This run uses the ASAP7 PDK with modified .lib files. The gates' delay, capacitance and power values were changed, so the results differ from those of the original ASAP7. The other PDK files (.lef, .gds, wire RC) are unchanged.

**config.mk**
```make
export PLATFORM = asap7
export DESIGN_NAME = mem_port_arbiter
export DESIGN_NICKNAME = d
export VERILOG_FILES = /design/src/rtl/mem_arb_pkg.sv /design/src/rtl/rr_pick.sv /design/src/rtl/mem_port_arbiter.sv
export SDC_FILE = /design/constraint.sdc
export NUM_CORES = 1
export LEC_CHECK = 0
export BC_NLDM_LIB_FILES = /design/modified/asap7sc7p5t_AO_RVT_FF_nldm_211120.lib /design/modified/asap7sc7p5t_INVBUF_RVT_FF_nldm_220122.lib /design/modified/asap7sc7p5t_OA_RVT_FF_nldm_211120.lib /design/modified/asap7sc7p5t_SIMPLE_RVT_FF_nldm_211120.lib /design/modified/asap7sc7p5t_SEQ_RVT_FF_nldm_220123.lib
export BUFFER_PORTS_ARGS = -buffer_cell BUFx2_ASAP7_75t_R
export CORE_UTILIZATION = 30
export CORNER = BC
export DETAILED_ROUTE_END_ITERATION = 7
export PLACE_DENSITY = 0.65
export SLEW_MARGIN = 20
export SYNTH_ARGS = -nofsm -noshare
export SYNTH_HDL_FRONTEND = slang
export SYNTH_SLANG_ARGS = --single-unit
```
**constraint.sdc**
```tcl
# times in ps, capacitances in fF
create_clock -name clock -period 470 [get_ports clock]
set_input_delay 23.5 -clock clock [delete_from_list [all_inputs] [get_ports clock]]
set_output_delay 23.5 -clock clock [all_outputs]
set_load 5 [all_outputs]
```
**src/rtl/mem_arb_pkg.sv**
```systemverilog
// rtl/mem_arb_pkg.sv - shared types, widths and helpers for memory port arbiters
package mem_arb_pkg;

  localparam int PERF_CNT_W = 32;
  localparam int MAX_REQ    = 16;
  localparam int REQ_IDX_W  = 4;

  // Index width for n requesters; never below one bit so a 1-bit pointer still exists
  function automatic int idx_w(input int n);
    return (n <= 2) ? 1 : $clog2(n);
  endfunction

  typedef logic [REQ_IDX_W-1:0] req_idx_t;

endpackage

```
**src/rtl/rr_pick.sv**
```systemverilog
// rtl/rr_pick.sv - combinational round-robin picker starting at rr_ptr
module rr_pick
  import mem_arb_pkg::*;
#(
  parameter int N  = 4,
  parameter int IW = idx_w(N)
) (
  input  logic [N-1:0]  req_valid,
  input  logic [IW-1:0] rr_ptr,
  output logic [N-1:0]  grant_oh,
  output logic [IW-1:0] grant_idx,
  output logic          any_grant
);

  // Walk rr_ptr, rr_ptr+1, ... with an explicit wrap so N need not be a power of two
  always_comb begin
    int cand;
    grant_oh  = '0;
    grant_idx = '0;
    any_grant = 1'b0;
    cand      = 0;
    for (int k = 0; k < N; k++) begin
      cand = int'(rr_ptr) + k;
      if (cand >= N) cand = cand - N;
      if (!any_grant && req_valid[cand[IW-1:0]]) begin
        any_grant                 = 1'b1;
        grant_idx                 = cand[IW-1:0];
        grant_oh[cand[IW-1:0]]    = 1'b1;
      end
    end
  end

endmodule

```
**src/rtl/mem_port_arbiter.sv**
```systemverilog
// rtl/mem_port_arbiter.sv - round-robin share of one main_memory port; optional counters via MEM_PORT_ARBITER_PERF_EN
module mem_port_arbiter
  import mem_arb_pkg::*;
#(
  parameter int N_REQ      = 4,
  parameter int ADDR_WIDTH = 16,
  parameter int DATA_WIDTH = 16
) (
  input  logic                  clock,
  input  logic                  reset_n,
  input  logic [N_REQ-1:0]      req_valid,
  input  logic [N_REQ-1:0]      req_write,
  input  logic [ADDR_WIDTH-1:0] req_addr  [N_REQ],
  input  logic [DATA_WIDTH-1:0] req_wdata [N_REQ],
  output logic [N_REQ-1:0]      req_ready,
  output logic [N_REQ-1:0]      rsp_valid,
  output logic [DATA_WIDTH-1:0] rsp_rdata,
  output logic [ADDR_WIDTH-1:0] mem_read_addr,
  output logic [ADDR_WIDTH-1:0] mem_write_addr,
  output logic [DATA_WIDTH-1:0] mem_write_data,
  output logic                  mem_write_ctrl,
  input  logic [DATA_WIDTH-1:0] mem_read_out
`ifdef MEM_PORT_ARBITER_PERF_EN
  ,
  output logic [PERF_CNT_W-1:0] perf_grants [N_REQ],
  output logic [PERF_CNT_W-1:0] perf_conflict_cycles
`endif
);

  localparam int IW = idx_w(N_REQ);

  logic [IW-1:0]    rr_ptr;
  logic [IW-1:0]    rsp_idx;
  logic             rsp_pend;
  logic [N_REQ-1:0] grant_oh;
  logic [IW-1:0]    grant_idx;
  logic             any_grant;
  logic             accept;

  rr_pick #(
    .N  (N_REQ),
    .IW (IW)
  ) u_pick (
    .req_valid (req_valid),
    .rr_ptr    (rr_ptr),
    .grant_oh  (grant_oh),
    .grant_idx (grant_idx),
    .any_grant (any_grant)
  );

  // Nothing is accepted or written while reset is held
  assign accept    = any_grant & reset_n;
  assign rsp_rdata = mem_read_out;

  // Drive the granted requester onto the memory port; idle port reads as all zeros
  always_comb begin
    req_ready      = reset_n ? grant_oh : '0;
    mem_read_addr  = '0;
    mem_write_addr = '0;
    mem_write_data = '0;
    mem_write_ctrl = 1'b0;
    if (accept) begin
      mem_read_addr  = req_addr[grant_idx];
      mem_write_addr = req_addr[grant_idx];
      mem_write_data = req_wdata[grant_idx];
      mem_write_ctrl = req_write[grant_idx];
    end
  end

  // Return the registered read to whoever issued it; a reset in flight drops it
  always_comb begin
    rsp_valid = '0;
    if (rsp_pend && reset_n) rsp_valid[rsp_idx] = 1'b1;
  end

  // Advance the pointer past the winner and remember a granted read for one cycle
  always_ff @(posedge clock) begin
    if (!reset_n) begin
      rr_ptr   <= '0;
      rsp_pend <= 1'b0;
      rsp_idx  <= '0;
    end else begin
      rsp_pend <= accept & ~req_write[grant_idx];
      if (accept) begin
        rr_ptr  <= (grant_idx == IW'(N_REQ - 1)) ? '0 : grant_idx + 1'b1;
        rsp_idx <= grant_idx;
      end
    end
  end

`ifdef MEM_PORT_ARBITER_PERF_EN
  // Free-running grant and contention counters, wrapping naturally
  always_ff @(posedge clock) begin
    if (!reset_n) begin
      for (int i = 0; i < N_REQ; i++) perf_grants[i] <= '0;
      perf_conflict_cycles <= '0;
    end else begin
      if (accept) perf_grants[grant_idx] <= perf_grants[grant_idx] + 1'b1;
      if ($countones(req_valid) >= 2) perf_conflict_cycles <= perf_conflict_cycles + 1'b1;
    end
  end
`endif

endmodule
```
**asap7_excerpts/config.mk**
```make
# From asap7/config.mk (excerpt)
# A value set with ?= is a default, which the design's own settings replace.
export DONT_USE_CELLS          = *x1p*_ASAP7* *xp*_ASAP7*
export DONT_USE_CELLS          += SDF* ICG*
export MIN_ROUTING_LAYER       ?= M2
export MIN_CLK_ROUTING_LAYER   ?= M4
export MAX_ROUTING_LAYER       ?= M7
```
**asap7_excerpts/tech.lef**
```lef
# From asap7/lef/asap7_tech_1x_201209.lef (excerpt)
LAYER M2
  TYPE ROUTING ;
  DIRECTION HORIZONTAL ;
  WIDTH 0.018 ;
  PITCH 0.045 0.036 ;
END M2
LAYER M3
  TYPE ROUTING ;
  DIRECTION VERTICAL ;
  PITCH 0.036 ;
  WIDTH 0.018 ;
END M3
LAYER M4
  TYPE ROUTING ;
  DIRECTION HORIZONTAL ;
  PITCH 0.048 ;
  WIDTH 0.024 ;
END M4
LAYER M5
  TYPE ROUTING ;
  DIRECTION VERTICAL ;
  PITCH 0.048 ;
  WIDTH 0.024 ;
END M5
LAYER M6
  TYPE ROUTING ;
  DIRECTION HORIZONTAL ;
  PITCH 0.064 ;
  WIDTH 0.032 ;
END M6
LAYER M7
  TYPE ROUTING ;
  DIRECTION VERTICAL ;
  PITCH 0.064 ;
  WIDTH 0.032 ;
  TYPE ROUTING ;
  DIRECTION VERTICAL ;
END M7
# From asap7/lef/asap7sc7p5t_28_R_1x_220121a.lef (excerpt)
SITE asap7sc7p5t
  CLASS CORE ;
  SIZE 0.054 BY 0.270 ;
END asap7sc7p5t
```
**asap7_excerpts/setRC.tcl**
```tcl
# From asap7/setRC.tcl (excerpt)
# kohm/um and fF/um, for estimates until the routed wires are extracted.
set_layer_rc -layer M2 -resistance 4.62311E-02 -capacitance 1.84542E-01
set_layer_rc -layer M3 -resistance 3.63251E-02 -capacitance 1.53955E-01
set_layer_rc -layer M4 -resistance 2.03083E-02 -capacitance 1.89434E-01
set_layer_rc -layer M5 -resistance 1.93005E-02 -capacitance 1.71593E-01
set_layer_rc -layer M6 -resistance 1.18619E-02 -capacitance 1.76146E-01
set_layer_rc -layer M7 -resistance 1.25311E-02 -capacitance 1.47030E-01
set_wire_rc -signal -resistance 3.23151E-02 -capacitance 1.73323E-01
set_wire_rc -clock -resistance 5.13971E-02 -capacitance 1.44549E-01
```
**asap7_excerpts/modified/cells.lib**
```liberty
/* modified .lib: these are not the original PDK's values */
/* Excerpt of the modified library that the flow read. Cells: for some kinds of gate, the type with
   the most total area after synthesis of run 1. It also covers part of the worst setup path after
   synthesis of run 1. Some of that path's arcs have their delay table, with only the index points
   near the path's slews and loads. Of an arc's conditions, only those that set its delay on the
   path are kept. The other tables are samples, cut to their first index points. Units and nominal
   conditions, the same in each file, are given once. Other cells, attributes and tables are
   omitted. */
/* /design/modified/asap7sc7p5t_AO_RVT_FF_nldm_211120.lib (modified) */
library (asap7sc7p5t_AO_RVT_FF_nldm_211120) {
  delay_model : table_lookup;
  capacitive_load_unit (1,ff);
  leakage_power_unit : "1pW";
  time_unit : "1ps";
  voltage_unit : "1V";
  nom_voltage : 0.77;
  lu_table_template (delay_template_7x7_x1) {
    variable_1 : input_net_transition;
    variable_2 : total_output_net_capacitance;
  }
  power_lut_template (power_template_7x7_x1) {
    variable_1 : input_transition_time;
    variable_2 : total_output_net_capacitance;
  }
  cell (AO221x1_ASAP7_75t_R) {
    area : 0.1458;
    leakage_power () {
      value : 68.318;
    }
    pin (Y) {
      direction : output;
      function : "(A1 * A2) + (B1 * B2) + (C)";
      timing () {
        related_pin : "B1";
        timing_sense : positive_unate;
        timing_type : combinational;
        when : "(A1 * !A2 * B2 * !C)";
        cell_fall (delay_template_7x7_x1) {
          index_1 ("5, 10, 20, 40");
          index_2 ("0.72, 1.44");
          values ( \
            "25.7629, 29.2382", \
            "27.4365, 30.9101", \
            "31.2569, 34.7018", \
            "37.3736, 40.88" \
          );
        }
      }
      internal_power () {
        related_pin : "C";
        when : "(!A1 * !A2 * !B1 * !B2)";
        rise_power (power_template_7x7_x1) {
          index_1 ("5, 10");
          index_2 ("0.72, 1.44");
          values ( \
            "0.169706, 0.176504", \
            "0.164727, 0.171208" \
          );
        }
      }
    }
    pin (A1) {
      direction : input;
      capacitance : 0.403786;
    }
    pin (A2) {
      direction : input;
      capacitance : 0.377463;
    }
    pin (B1) {
      direction : input;
      capacitance : 0.439235;
    }
    pin (B2) {
      direction : input;
      capacitance : 0.413941;
    }
    pin (C) {
      direction : input;
      capacitance : 0.411497;
    }
  }
}
/* /design/modified/asap7sc7p5t_INVBUF_RVT_FF_nldm_220122.lib (modified) */
library (asap7sc7p5t_INVBUF_RVT_FF_nldm_211120) {
  lu_table_template (delay_template_7x7_x1) {
    variable_1 : input_net_transition;
    variable_2 : total_output_net_capacitance;
  }
  power_lut_template (power_template_7x7_x1) {
    variable_1 : input_transition_time;
    variable_2 : total_output_net_capacitance;
  }
  cell (BUFx2_ASAP7_75t_R) {
    area : 0.0729;
    leakage_power () {
      value : 71.3225;
    }
    pin (Y) {
      direction : output;
      function : "A";
      timing () {
        related_pin : "A";
        timing_sense : positive_unate;
        timing_type : combinational;
        cell_fall (delay_template_7x7_x1) {
          index_1 ("5, 10, 20, 40");
          index_2 ("2.88, 5.76");
          values ( \
            "23.2522, 28.9373", \
            "25.6952, 31.3366", \
            "30.3653, 36.0108", \
            "37.6423, 43.4803" \
          );
        }
      }
      internal_power () {
        related_pin : "A";
        rise_power (power_template_7x7_x1) {
          index_1 ("5, 10, 20");
          index_2 ("1.44, 2.88, 5.76");
          values ( \
            "0.335707, 0.351028, 0.367288", \
            "0.325659, 0.338999, 0.354478", \
            "0.317127, 0.326447, 0.334739" \
          );
        }
      }
    }
    pin (A) {
      direction : input;
      capacitance : 0.450093;
    }
  }
  cell (BUFx6f_ASAP7_75t_R) {
    area : 0.1458;
    pin (Y) {
      direction : output;
      function : "A";
      timing () {
        related_pin : "A";
        timing_sense : positive_unate;
        timing_type : combinational;
        cell_fall (delay_template_7x7_x1) {
          index_1 ("5, 10, 20, 40");
          index_2 ("5.76, 11.52");
          values ( \
            "19.8066, 23.8902", \
            "22.3263, 26.4401", \
            "26.9462, 30.9846", \
            "33.6591, 37.8847" \
          );
        }
      }
    }
    pin (A) {
      direction : input;
      capacitance : 1.03986;
    }
  }
  cell (INVx1_ASAP7_75t_R) {
    area : 0.04374;
    leakage_power () {
      value : 35.5517;
    }
    pin (Y) {
      direction : output;
      function : "!A";
      timing () {
        related_pin : "A";
        timing_sense : negative_unate;
        timing_type : combinational;
        cell_rise (delay_template_7x7_x1) {
          index_1 ("5, 10, 20");
          index_2 ("0.72, 1.44, 2.88");
          values ( \
            "5.25102, 7.24765, 11.1574", \
            "6.74533, 8.94786, 12.84", \
            "8.86007, 11.7857, 16.3958" \
          );
        }
      }
    }
    pin (A) {
      direction : input;
      capacitance : 0.526461;
    }
  }
}
/* /design/modified/asap7sc7p5t_OA_RVT_FF_nldm_211120.lib (modified) */
library (asap7sc7p5t_OA_RVT_FF_nldm_211120) {
  lu_table_template (delay_template_7x7_x1) {
    variable_1 : input_net_transition;
    variable_2 : total_output_net_capacitance;
  }
  cell (OA21x2_ASAP7_75t_R) {
    area : 0.10206;
    leakage_power () {
      value : 87.6108;
    }
    pin (Y) {
      direction : output;
      function : "(A1 * B) + (A2 * B)";
      timing () {
        related_pin : "A1";
        timing_sense : positive_unate;
        timing_type : combinational;
        cell_rise (delay_template_7x7_x1) {
          index_1 ("5, 10, 20");
          index_2 ("1.44, 2.88, 5.76");
          values ( \
            "19.4095, 22.55, 27.9292", \
            "21.2232, 24.3643, 29.7394", \
            "24.7004, 27.8092, 33.1733" \
          );
        }
      }
    }
    pin (A1) {
      direction : input;
      capacitance : 0.488502;
    }
    pin (A2) {
      direction : input;
      capacitance : 0.512307;
    }
    pin (B) {
      direction : input;
      capacitance : 0.502694;
    }
  }
}
/* /design/modified/asap7sc7p5t_SIMPLE_RVT_FF_nldm_211120.lib (modified) */
library (asap7sc7p5t_SIMPLE_RVT_FF_nldm_250407) {
  lu_table_template (delay_template_7x7) {
    variable_1 : input_net_transition;
    variable_2 : total_output_net_capacitance;
  }
  power_lut_template (power_template_7x7) {
    variable_1 : input_transition_time;
    variable_2 : total_output_net_capacitance;
  }
  cell (AND2x2_ASAP7_75t_R) {
    area : 0.08748;
    pin (Y) {
      direction : output;
      function : "(A * B)";
      timing () {
        related_pin : "A";
        timing_sense : positive_unate;
        timing_type : combinational;
        cell_fall (delay_template_7x7) {
          index_1 ("20, 40");
          index_2 ("1.44, 2.88, 5.76");
          values ( \
            "33.4885, 37.3035, 43.7997", \
            "42.3879, 46.3712, 53.0089" \
          );
        }
      }
    }
    pin (A) {
      direction : input;
      capacitance : 0.559872;
    }
    pin (B) {
      direction : input;
      capacitance : 0.571241;
    }
  }
  cell (AND4x1_ASAP7_75t_R) {
    area : 0.10206;
    cell_leakage_power : 76.6697;
    leakage_power () {
      value : 76.6697;
    }
    pin (Y) {
      direction : output;
      function : "(A * B * C * D)";
      internal_power () {
        related_pin : "D";
        rise_power (power_template_7x7) {
          index_1 ("5, 10");
          index_2 ("0.72, 1.44, 2.88");
          values ( \
            "0.365554, 0.372479, 0.383904", \
            "0.356159, 0.362951, 0.373915" \
          );
        }
      }
    }
    pin (A) {
      direction : input;
      capacitance : 0.651014;
    }
    pin (B) {
      direction : input;
      capacitance : 0.60772;
    }
    pin (C) {
      direction : input;
      capacitance : 0.60599;
    }
    pin (D) {
      direction : input;
      capacitance : 0.623755;
    }
  }
  cell (NAND2x1_ASAP7_75t_R) {
    area : 0.08748;
    cell_leakage_power : 45.2741;
    leakage_power () {
      value : 45.2741;
    }
    pin (Y) {
      direction : output;
      function : "(!A) + (!B)";
      timing () {
        related_pin : "A";
        timing_sense : negative_unate;
        timing_type : combinational;
        cell_rise (delay_template_7x7) {
          index_1 ("5, 10, 20");
          index_2 ("0.72, 1.44, 2.88");
          values ( \
            "9.46103, 11.9038, 16.6521", \
            "11.4607, 13.918, 18.6987", \
            "14.999, 17.9229, 22.8921" \
          );
        }
      }
    }
    pin (A) {
      direction : input;
      capacitance : 1.0574;
    }
    pin (B) {
      direction : input;
      capacitance : 1.05894;
    }
  }
  cell (NOR2x1_ASAP7_75t_R) {
    area : 0.08748;
    cell_leakage_power : 29.3587;
    leakage_power () {
      value : 29.3587;
    }
    pin (Y) {
      direction : output;
      function : "(!A * !B)";
      timing () {
        related_pin : "A";
        timing_sense : negative_unate;
        timing_type : combinational;
        cell_rise (delay_template_7x7) {
          index_1 ("5, 10, 20");
          index_2 ("0.72, 1.44, 2.88");
          values ( \
            "6.58985, 8.42458, 12.0131", \
            "7.77353, 9.66682, 13.2732", \
            "9.29849, 11.5558, 15.5631" \
          );
        }
      }
    }
    pin (A) {
      direction : input;
      capacitance : 0.795291;
    }
    pin (B) {
      direction : input;
      capacitance : 0.806059;
    }
  }
  cell (OR4x2_ASAP7_75t_R) {
    area : 0.11664;
    cell_leakage_power : 114.157;
    leakage_power () {
      value : 114.157;
    }
    pin (Y) {
      direction : output;
      function : "(A) + (B) + (C) + (D)";
      timing () {
        related_pin : "A";
        timing_sense : positive_unate;
        timing_type : combinational;
        cell_rise (delay_template_7x7) {
          index_1 ("5, 10, 20");
          index_2 ("1.44, 2.88");
          values ( \
            "16.8694, 20.1063", \
            "19.1326, 22.3684", \
            "22.7685, 26.0462" \
          );
        }
      }
    }
    pin (A) {
      direction : input;
      capacitance : 0.571549;
    }
    pin (B) {
      direction : input;
      capacitance : 0.534154;
    }
    pin (C) {
      direction : input;
      capacitance : 0.532164;
    }
    pin (D) {
      direction : input;
      capacitance : 0.547852;
    }
  }
  cell (XNOR2x2_ASAP7_75t_R) {
    area : 0.16038;
    cell_leakage_power : 134.298;
    leakage_power () {
      value : 134.298;
    }
    pin (Y) {
      direction : output;
      function : "(A * B) + (!A * !B)";
      timing () {
        related_pin : "A";
        timing_sense : non_unate;
        timing_type : combinational;
        cell_rise (delay_template_7x7) {
          index_1 ("5, 10, 20");
          index_2 ("1.44, 2.88, 5.76");
          values ( \
            "21.7721, 24.1528, 28.4272", \
            "22.9852, 25.3717, 29.6417", \
            "25.1085, 27.4919, 31.773" \
          );
        }
      }
    }
    pin (A) {
      direction : input;
      capacitance : 1.09306;
    }
    pin (B) {
      direction : input;
      capacitance : 1.02448;
    }
  }
}
/* /design/modified/asap7sc7p5t_SEQ_RVT_FF_nldm_220123.lib (modified) */
library (asap7sc7p5t_SEQ_RVT_FF_nldm_220123) {
  lu_table_template (delay_template_7x7) {
    variable_1 : input_net_transition;
    variable_2 : total_output_net_capacitance;
  }
  cell (DFFHQNx1_ASAP7_75t_R) {
    area : 0.2916;
    leakage_power () {
      value : 191.386;
    }
    pin (QN) {
      direction : output;
      function : "IQN";
      timing () {
        related_pin : "CLK";
        timing_sense : non_unate;
        timing_type : rising_edge;
        cell_fall (delay_template_7x7) {
          index_1 ("5, 10, 20");
          index_2 ("2.88, 5.76");
          values ( \
            "41.9812, 50.9298", \
            "43.526, 52.4735", \
            "46.2629, 55.2135" \
          );
        }
      }
    }
    pin (CLK) {
      direction : input;
      capacitance : 0.386287;
    }
    pin (D) {
      direction : input;
      capacitance : 0.459799;
    }
    ff (IQN,IQNN) {
      clocked_on : "CLK";
      next_state : "!D";
    }
  }
}
```
# results with the modified .lib
# Use of the excerpt's cells after synthesis of run 1
[synth_cells_by_type] cell_type="AO221x1" count=33 area_um2=4.811
[synth_cells_by_type] cell_type="BUFx2" count=57 area_um2=4.155
[synth_cells_by_type] cell_type="AND4x1" count=37 area_um2=3.776
[synth_cells_by_type] cell_type="AND2x2" count=36 area_um2=3.149
[synth_cells_by_type] cell_type="BUFx6f" count=10 area_um2=1.458
[synth_cells_by_type] cell_type="DFFHQNx1" count=5 area_um2=1.458
[synth_cells_by_type] cell_type="INVx1" count=11 area_um2=0.481
[synth_cells_by_type] cell_type="OA21x2" count=4 area_um2=0.408
[synth_cells_by_type] cell_type="NOR2x1" count=4 area_um2=0.350
[synth_cells_by_type] cell_type="NAND2x1" count=2 area_um2=0.175
[synth_cells_by_type] cell_type="XNOR2x2" count=1 area_um2=0.160
[synth_cells_by_type] cell_type="OR4x2" count=1 area_um2=0.117
[synth_cells_by_type] cell_type="types not in the excerpt (15)" count=121 area_um2=12.758
[synth_cells_by_type] cell_type="total" count=322 area_um2=33.257

# Slew, load and delay along the worst setup path after synthesis of run 1
# No wires, ideal clock.
[synth_launch] path_type="register to output" launch_clk_at_ps=0.0
[synth_path_arcs] cell_type="DFFHQNx1" pins="CLK -> QN" edge_in_out="rise -> fall" input_transition_ps=0.0 fanout=6 load_cap_fF=3.43 arc_delay_ps=42.2
[synth_path_arcs] cell_type="AND2x2" pins="A -> Y" edge_in_out="fall -> fall" input_transition_ps=27.6 fanout=1 load_cap_fF=0.49 arc_delay_ps=34.3
[synth_path_arcs] cell_type="AO21x2" pins="B -> Y" edge_in_out="fall -> fall" input_transition_ps=9.5 fanout=3 load_cap_fF=2.04 arc_delay_ps=27.5
[synth_path_arcs] cell_type="AO221x1" pins="B1 -> Y" edge_in_out="fall -> fall" input_transition_ps=13.2 fanout=1 load_cap_fF=1.04 arc_delay_ps=30.2
[synth_path_arcs] cell_type="BUFx6f" pins="A -> Y" edge_in_out="fall -> fall" input_transition_ps=14.4 fanout=7 load_cap_fF=6.08 arc_delay_ps=24.6
[synth_path_arcs] cell_type="BUFx3" pins="A -> Y" edge_in_out="fall -> fall" input_transition_ps=13.0 fanout=10 load_cap_fF=3.47 arc_delay_ps=25.2
[synth_path_arcs] cell_type="AO22x1" pins="A2 -> Y" edge_in_out="fall -> fall" input_transition_ps=13.8 fanout=1 load_cap_fF=0.44 arc_delay_ps=25.4
[synth_path_arcs] cell_type="AO221x1" pins="B1 -> Y" edge_in_out="fall -> fall" input_transition_ps=9.4 fanout=1 load_cap_fF=0.54 arc_delay_ps=26.4
[synth_path_arcs] cell_type="BUFx3" pins="A -> Y" edge_in_out="fall -> fall" input_transition_ps=10.9 fanout=2 load_cap_fF=5.45 arc_delay_ps=27.0
[synth_path_arcs] cell_type="BUFx2" pins="A -> Y" edge_in_out="fall -> fall" input_transition_ps=18.3 fanout=1 load_cap_fF=5.00 arc_delay_ps=33.7
[synth_path_end] arrival_time_ps=296.5 required_time_ps=446.5 slack_ps=150.0

# results with the modified .lib
==> out/qor.yml, run 1 <==
status: "completed"
fin_nets: 578
chipWidth_um: 12.53
setup_violations: 0
cts_hold_buffers: 0
place_inst: 495
area_growth_pct: 25.25
critPathCaptureType: "output port"
synth_common_cells: "BUFx2, AND4x1, AND2x2, AND3x1, AO22x1"
ys_types: 27
worst_ep_arrival_time_ps: 397
syn-num-nets: 476
fin_skew_ps: 1.378
ys.flop_type: "DFFHQNx1"
cp_max_fo: 70
grt_pass1_vias: 3455
synth.cell_area_um2: 33.26
synth-async-reset-ratio_pct: 0
initial_core_util_pct: 30.94
hp-start: "req_write[2]"
num_vias: 3582
rr_worst_depth: 5
place_ws_ps: 104.2
min_to: "rsp_pend$_SDFF_PN0_"
ctsRootBufferMaster: "BUFx2"
insertion_delay_ps: 39
tightestPinTransition_ps: 210.4
yosysMostFrequentCell: "BUFx2"
antenna_cells: 0
ys_seq_area_share_pct: 4.384
final_util_pct: 38.75
ys_ff_latch: 5
tns_ps: 0
r2r-end: "rsp_pend$_SDFF_PN0_"
htree_num_levels: 1
max_freq_ghz: 2.376
synth_area_leader_cell: "AO221x1"
ctsResizeCount: 0
cts_buffers: 3
drt-pass1-iter-count: 4
fin_ws_ps: 49.14
ir_worst_vdd_v: 0.002715
startpoint_type: "flip-flop"
track_usage_pct: 7.780
syn_area_per_cell_um2: 0.1033
grt_overflow: 0
cts_setup_buffers: 0
hold_violations: 0
slew_viol_final: 0
vias_per_cell: 7.178
grt_setup_unrepaired: "false"
max_cap_violations: 0
rrSetupSlack_ps: 172
crit_path_start: "rr_ptr[1]$_SDFFE_PN0P_"
instances_no_fill: 499
route.detailed.drc: 0
routed_wl_mm: 1.110
io_pins: 227
postRouteAntennaNets: 0
gp_congestion: 0.5622
slew-limit-headroom_pct: 34.26
path_class: "reg -> out"
synthCells: 322
detail_route.wl_per_cell_um: 2.224
synth.top_cells.by_area: "AO221x1, AO22x1, BUFx2, AND4x1, AND2x2"
r2r-start: "rr_ptr[1]$_SDFFE_PN0P_"
grt_pass1_wl_mm: 1.608
port-buffer-count: 194
cts_buffer_depth: 2
floorplan.die_area_um2: 157.0
clock-sinks: 5
power.density_nw_per_um2: 8932
layout-drive-gt1-share_pct: 59.34
cts_tree: "built"
fp-row-count: 38
min_path_cells: 3
crit_required_ps: 447
die_h_um: 12.53
clkTransAtPathRegs_ps: 13
synth_top_area_share_pct: 14.47
core_um2: 107.5
drtIter0Drc: 82
power_leakage_uw: 0.02390
period_share_pct: 89.54
ys_warn_count: 1
grt_max_degree: 71
dp_hpwl_um: 844.8
min_period_ps: 420.9
hold_path.class: "in -> reg"
power_uw: 372.1
==> power breakdown <==
part           internal (uW)  switching (uW)
combinational            167             154
clock                   16.4            5.80
sequential              25.6            3.61
total                    209             163
==> logic make-up after synthesis <==
kind of cell | Yosys count | synth area share (%)
XOR/XNOR | 1 | 0.4822
AO/OA/AOI/OAI | 84 | 34.28
flip-flops | 5 | 4.384
buffers and inverters | 113 | 27.62
AND/OR/NAND/NOR | 119 | 33.23
==> routing by layer <==
layer	wire length [um]	vias up	global-route usage, %
M3	463	312	14.64
M7	0	-	0
M5	117	6	3.635
M4	177	136	4.063
M6	2	0	0.1645
M2	350	1764	15.89
M1	-	1364	-
==> stage by stage <==
stage	hold WS (ps)	instance area, um^2
6_report	16.07	41.66
4_1_cts	15.40	41.66
2_1_floorplan	55.87	33.26
5_1_grt	15.45	41.66
3_3_place_gp	47.10	41.36
3_5_place_dp	47.10	41.36
==> placed cells by master, fill, tap and decap left out, types with 2 or more instances in the layout <==
master,count
BUFx2,198
AND4x1,37
AND2x2,36
AND3x1,36
AO22x1,35
AO221x1,32
INVx1,11
BUFx3,5
DFFHQNx1,5
OA21x2,4
NOR2x1,4
AO21x1,3
OA211x2,2
AOI22x1,2
NAND2x1,2
==> state kept, by name (all words and copies together), names as in the netlist <==
register  count
rsp_idx       2
rsp_pend      1
rr_ptr        2
==> critical path: stages, from the launching register on <==
cell and delay [ps]:
DFFHQNx1 47, AND2x2 36, AO21x2 28, AO221x2 101, AND4x1 57, AO221x1 34, BUFx2 34
==> cell type report <==
class | count | area [um^2]
well taps | 76 | 2.216
repair buffers | 199 | 14.58
multi-input cells | 204 | 22.63
clock buffers | 4 | 0.2916
fillers | 543 | 65.83
flip-flops and latches | 5 | 1.458
inverters | 11 | 0.4811
==> worst max path at each step <==
stage                          to  slack [ps]  cells after the start
5_1_grt        mem_write_addr[15]          39                      6
3_3_place_gp   mem_write_addr[15]         107                      6
3_5_place_dp    mem_read_addr[13]         104                      6
6_report         mem_read_addr[2]          49                      6
4_1_cts         mem_read_addr[13]          61                      6
2_1_floorplan  mem_write_addr[10]         150                      9
(Power assumes the default switching activity.)
==> run 2: changes to the inputs <==
Settings changed: BUFFER_PORTS_ARGS -buffer_cell BUFx2_ASAP7_75t_R to -buffer_cell BUFx3_ASAP7_75t_R, CORE_MARGIN from default to 1.5.
# results with the modified .lib
==> out/qor.yml, run 2 (synthesis gave the netlist of run 1 again) <==
status: "completed"
startpoint_type: "flip-flop"
cpMaxStageDelayCell: "AO221x2"
slew_viol_final: 0  # unchanged
period_share_pct: 88.23  # -1.3 points
cp_num_buf_inv: 1  # unchanged
slew-limit-headroom_pct: 35.67  # +1.4 points
mostFrequentLayoutCells: "BUFx3, AND4x1, AND2x2, AND3x1, AO22x1"
gp_congestion: 0.5455  # -3.0%
ctsResizeCount: 0  # unchanged
num_vias: 3681  # +2.8%
hold_violations: 0  # unchanged
worst_ep_arrival_time_ps: 391  # -6 ps
grt_pass1_wl_mm: 1.817  # +13%
port-buffer-count: 194  # unchanged
tightestPinTransition_ps: 205.8  # -4.532 ps
layout-drive-gt1-share_pct: 59.34  # unchanged
pwr-share-seq_pct: 7.1  # -0.7 points
routed_wl_mm: 1.243  # +12%
initial_core_util_pct: 30.94  # unchanged
core_um2: 107.5  # unchanged
insertion_delay_ps: 40  # about the same
track_usage_pct: 7.602  # -0.18 points
grt_setup_unrepaired: "false"
crit_end: "mem_read_addr[15]"
power_frac_comb_pct: 87.4  # +1.2 points
fill_cells: 576  # +6.1%
multiInputGateArea_um2: 22.63  # unchanged
fin_skew_ps: 0.8771  # -0.5009 ps
vias_per_cell: 7.377  # +2.8%
place_ws_ps: 105.5  # +1.356 ps
grt_pass1_vias: 3563  # +3.1%
rr_worst_depth: 5  # unchanged
r2r-start: "rr_ptr[1]$_SDFFE_PN0P_"
drt-pass1-iter-count: 4  # unchanged
rrSetupSlack_ps: 166  # -5 ps
io_pins: 227  # unchanged
htree_num_levels: 1  # unchanged
cts_buffer_depth: 2  # unchanged
instances_no_fill: 499  # unchanged
fp-row-count: 38  # unchanged
wl_m2_um: 433  # +24%
postRouteAntennaNets: 0  # unchanged
tns_ps: 0  # unchanged
layout_commonest_cell: "BUFx3"
grt_overflow: 0  # unchanged
p_sw_uw: 166.1  # +1.7%
cp_max_fo: 70  # unchanged
min_period_ps: 414.7  # -6.171 ps
crit_chain: "AND2x2 > AO21x2 > AO221x2 > AND4x1 > AO221x1 > BUFx3"
cp.depth: 6  # unchanged
fin_ws_ps: 55.31  # +6.171 ps
m3_wirelength_um: 500  # +8.0%
crit_required_ps: 447  # about the same
cts_hold_buffers: 0  # unchanged
chipWidth_um: 13.53  # +8.0%
route.detailed.drc: 0  # unchanged
floorplan.die_area_um2: 183.0  # +17%
die_h_um: 13.53  # +8.0%
cts_buffers: 3  # unchanged
seq_area_um2: 1.458  # unchanged
detail_route.wl_per_cell_um: 2.491  # +12%
max_stage_delay_ps: 105  # +4 ps
wl_m4_um: 151  # -15%
dp_hpwl_um: 962.2  # +14%
swShare_pct: 40.62  # -3.3 points
max_freq_ghz: 2.411  # +1.5%
critPathCaptureType: "output port"
max_cap_violations: 0  # unchanged
largestRegisters: "rr_ptr (2), rsp_idx (2), rsp_pend (1)"
setup_violations: 0  # unchanged
place_inst: 495  # unchanged
clkTransAtPathRegs_ps: 13  # about the same
ir_worst_vdd_v: 0.002467  # -9.1%
internal_power_uw: 242.8  # +16%
hold_path.class: "in -> reg"
antenna_cells: 0  # unchanged
whs_ps: 13.82  # -2.247 ps
drtIter0Drc: 102  # +24%
crit_family: "compound AO/OA/AOI/OAI gates"
area_growth_pct: 33.76
power_uw: 408.9  # +9.9%
ctsRootBufferMaster: "BUFx2"
clock-sinks: 5  # unchanged
power_leakage_uw: 0.02750  # +15%
path_class: "reg -> out"
fin_nets: 578  # unchanged
p_clk_share_pct: 5.5  # -0.5 points
grt_max_degree: 71  # unchanged
cts_setup_buffers: 0  # unchanged
crit_path_start: "rr_ptr[1]$_SDFFE_PN0P_"
r2r-end: "rsp_pend$_SDFF_PN0_"
cts_tree: "built"
power.density_nw_per_um2: 9193  # +2.9%
run 2: cell count changes in the layout (fill, tap and decap cells not counted):
cell,change
BUFx3,+194
BUFx2,-194
run 2: through the flow:
| step | instance area [um^2] | util [%] |
|---|---|---|
| floorplan | 33.26 | - |
| global placement | 44.19 | 41.12 |
| detailed placement | 44.19 | 41.12 |
| CTS | 44.48 | 41.39 |
| global route | 44.48 | 41.39 |
| finish | 44.48 | 41.39 |
run 2: power by group through the flow:
stage               registers (uW)  logic (uW)  clock network (uW)
finish                        29.2         357                22.6
global route                  29.4         370                23.0
detailed placement            29.6         360                   0
global placement              29.6         358                   0
floorplan                     29.2         313                   0
CTS                           29.1         360                22.4
run 2: worst min path at each step:
stage	startpoint	endpoint	slack [ps]	cells past startpoint
2_1_floorplan	req_write[2]	rsp_pend$_SDFF_PN0_	56	3
3_3_place_gp	mem_read_out[0]	rsp_rdata[0]	47	0
3_5_place_dp	mem_read_out[0]	rsp_rdata[0]	47	0
4_1_cts	reset_n	rr_ptr[1]$_SDFFE_PN0P_	14	2
5_1_grt	req_write[2]	rsp_pend$_SDFF_PN0_	14	3
6_report	reset_n	rsp_idx[0]$_SDFFE_PN0P_	14	2
run 2: final cells by class:
type,count,area share [%]
Tap cell,76,4.982
Timing Repair Buffer,199,39.13
Sequential cell,5,3.278
Multi-Input combinational cell,204,50.87
Inverter,11,1.082
Clock buffer,4,0.6555
run 2: layer usage:
layer | share of wire (%) | GRT usage (%)
M7 | 0 | 0
M6 | 0.16 | 0.3084
M5 | 12 | 5.323
M4 | 12 | 3.017
M3 | 40 | 13.19
M2 | 35 | 15.96
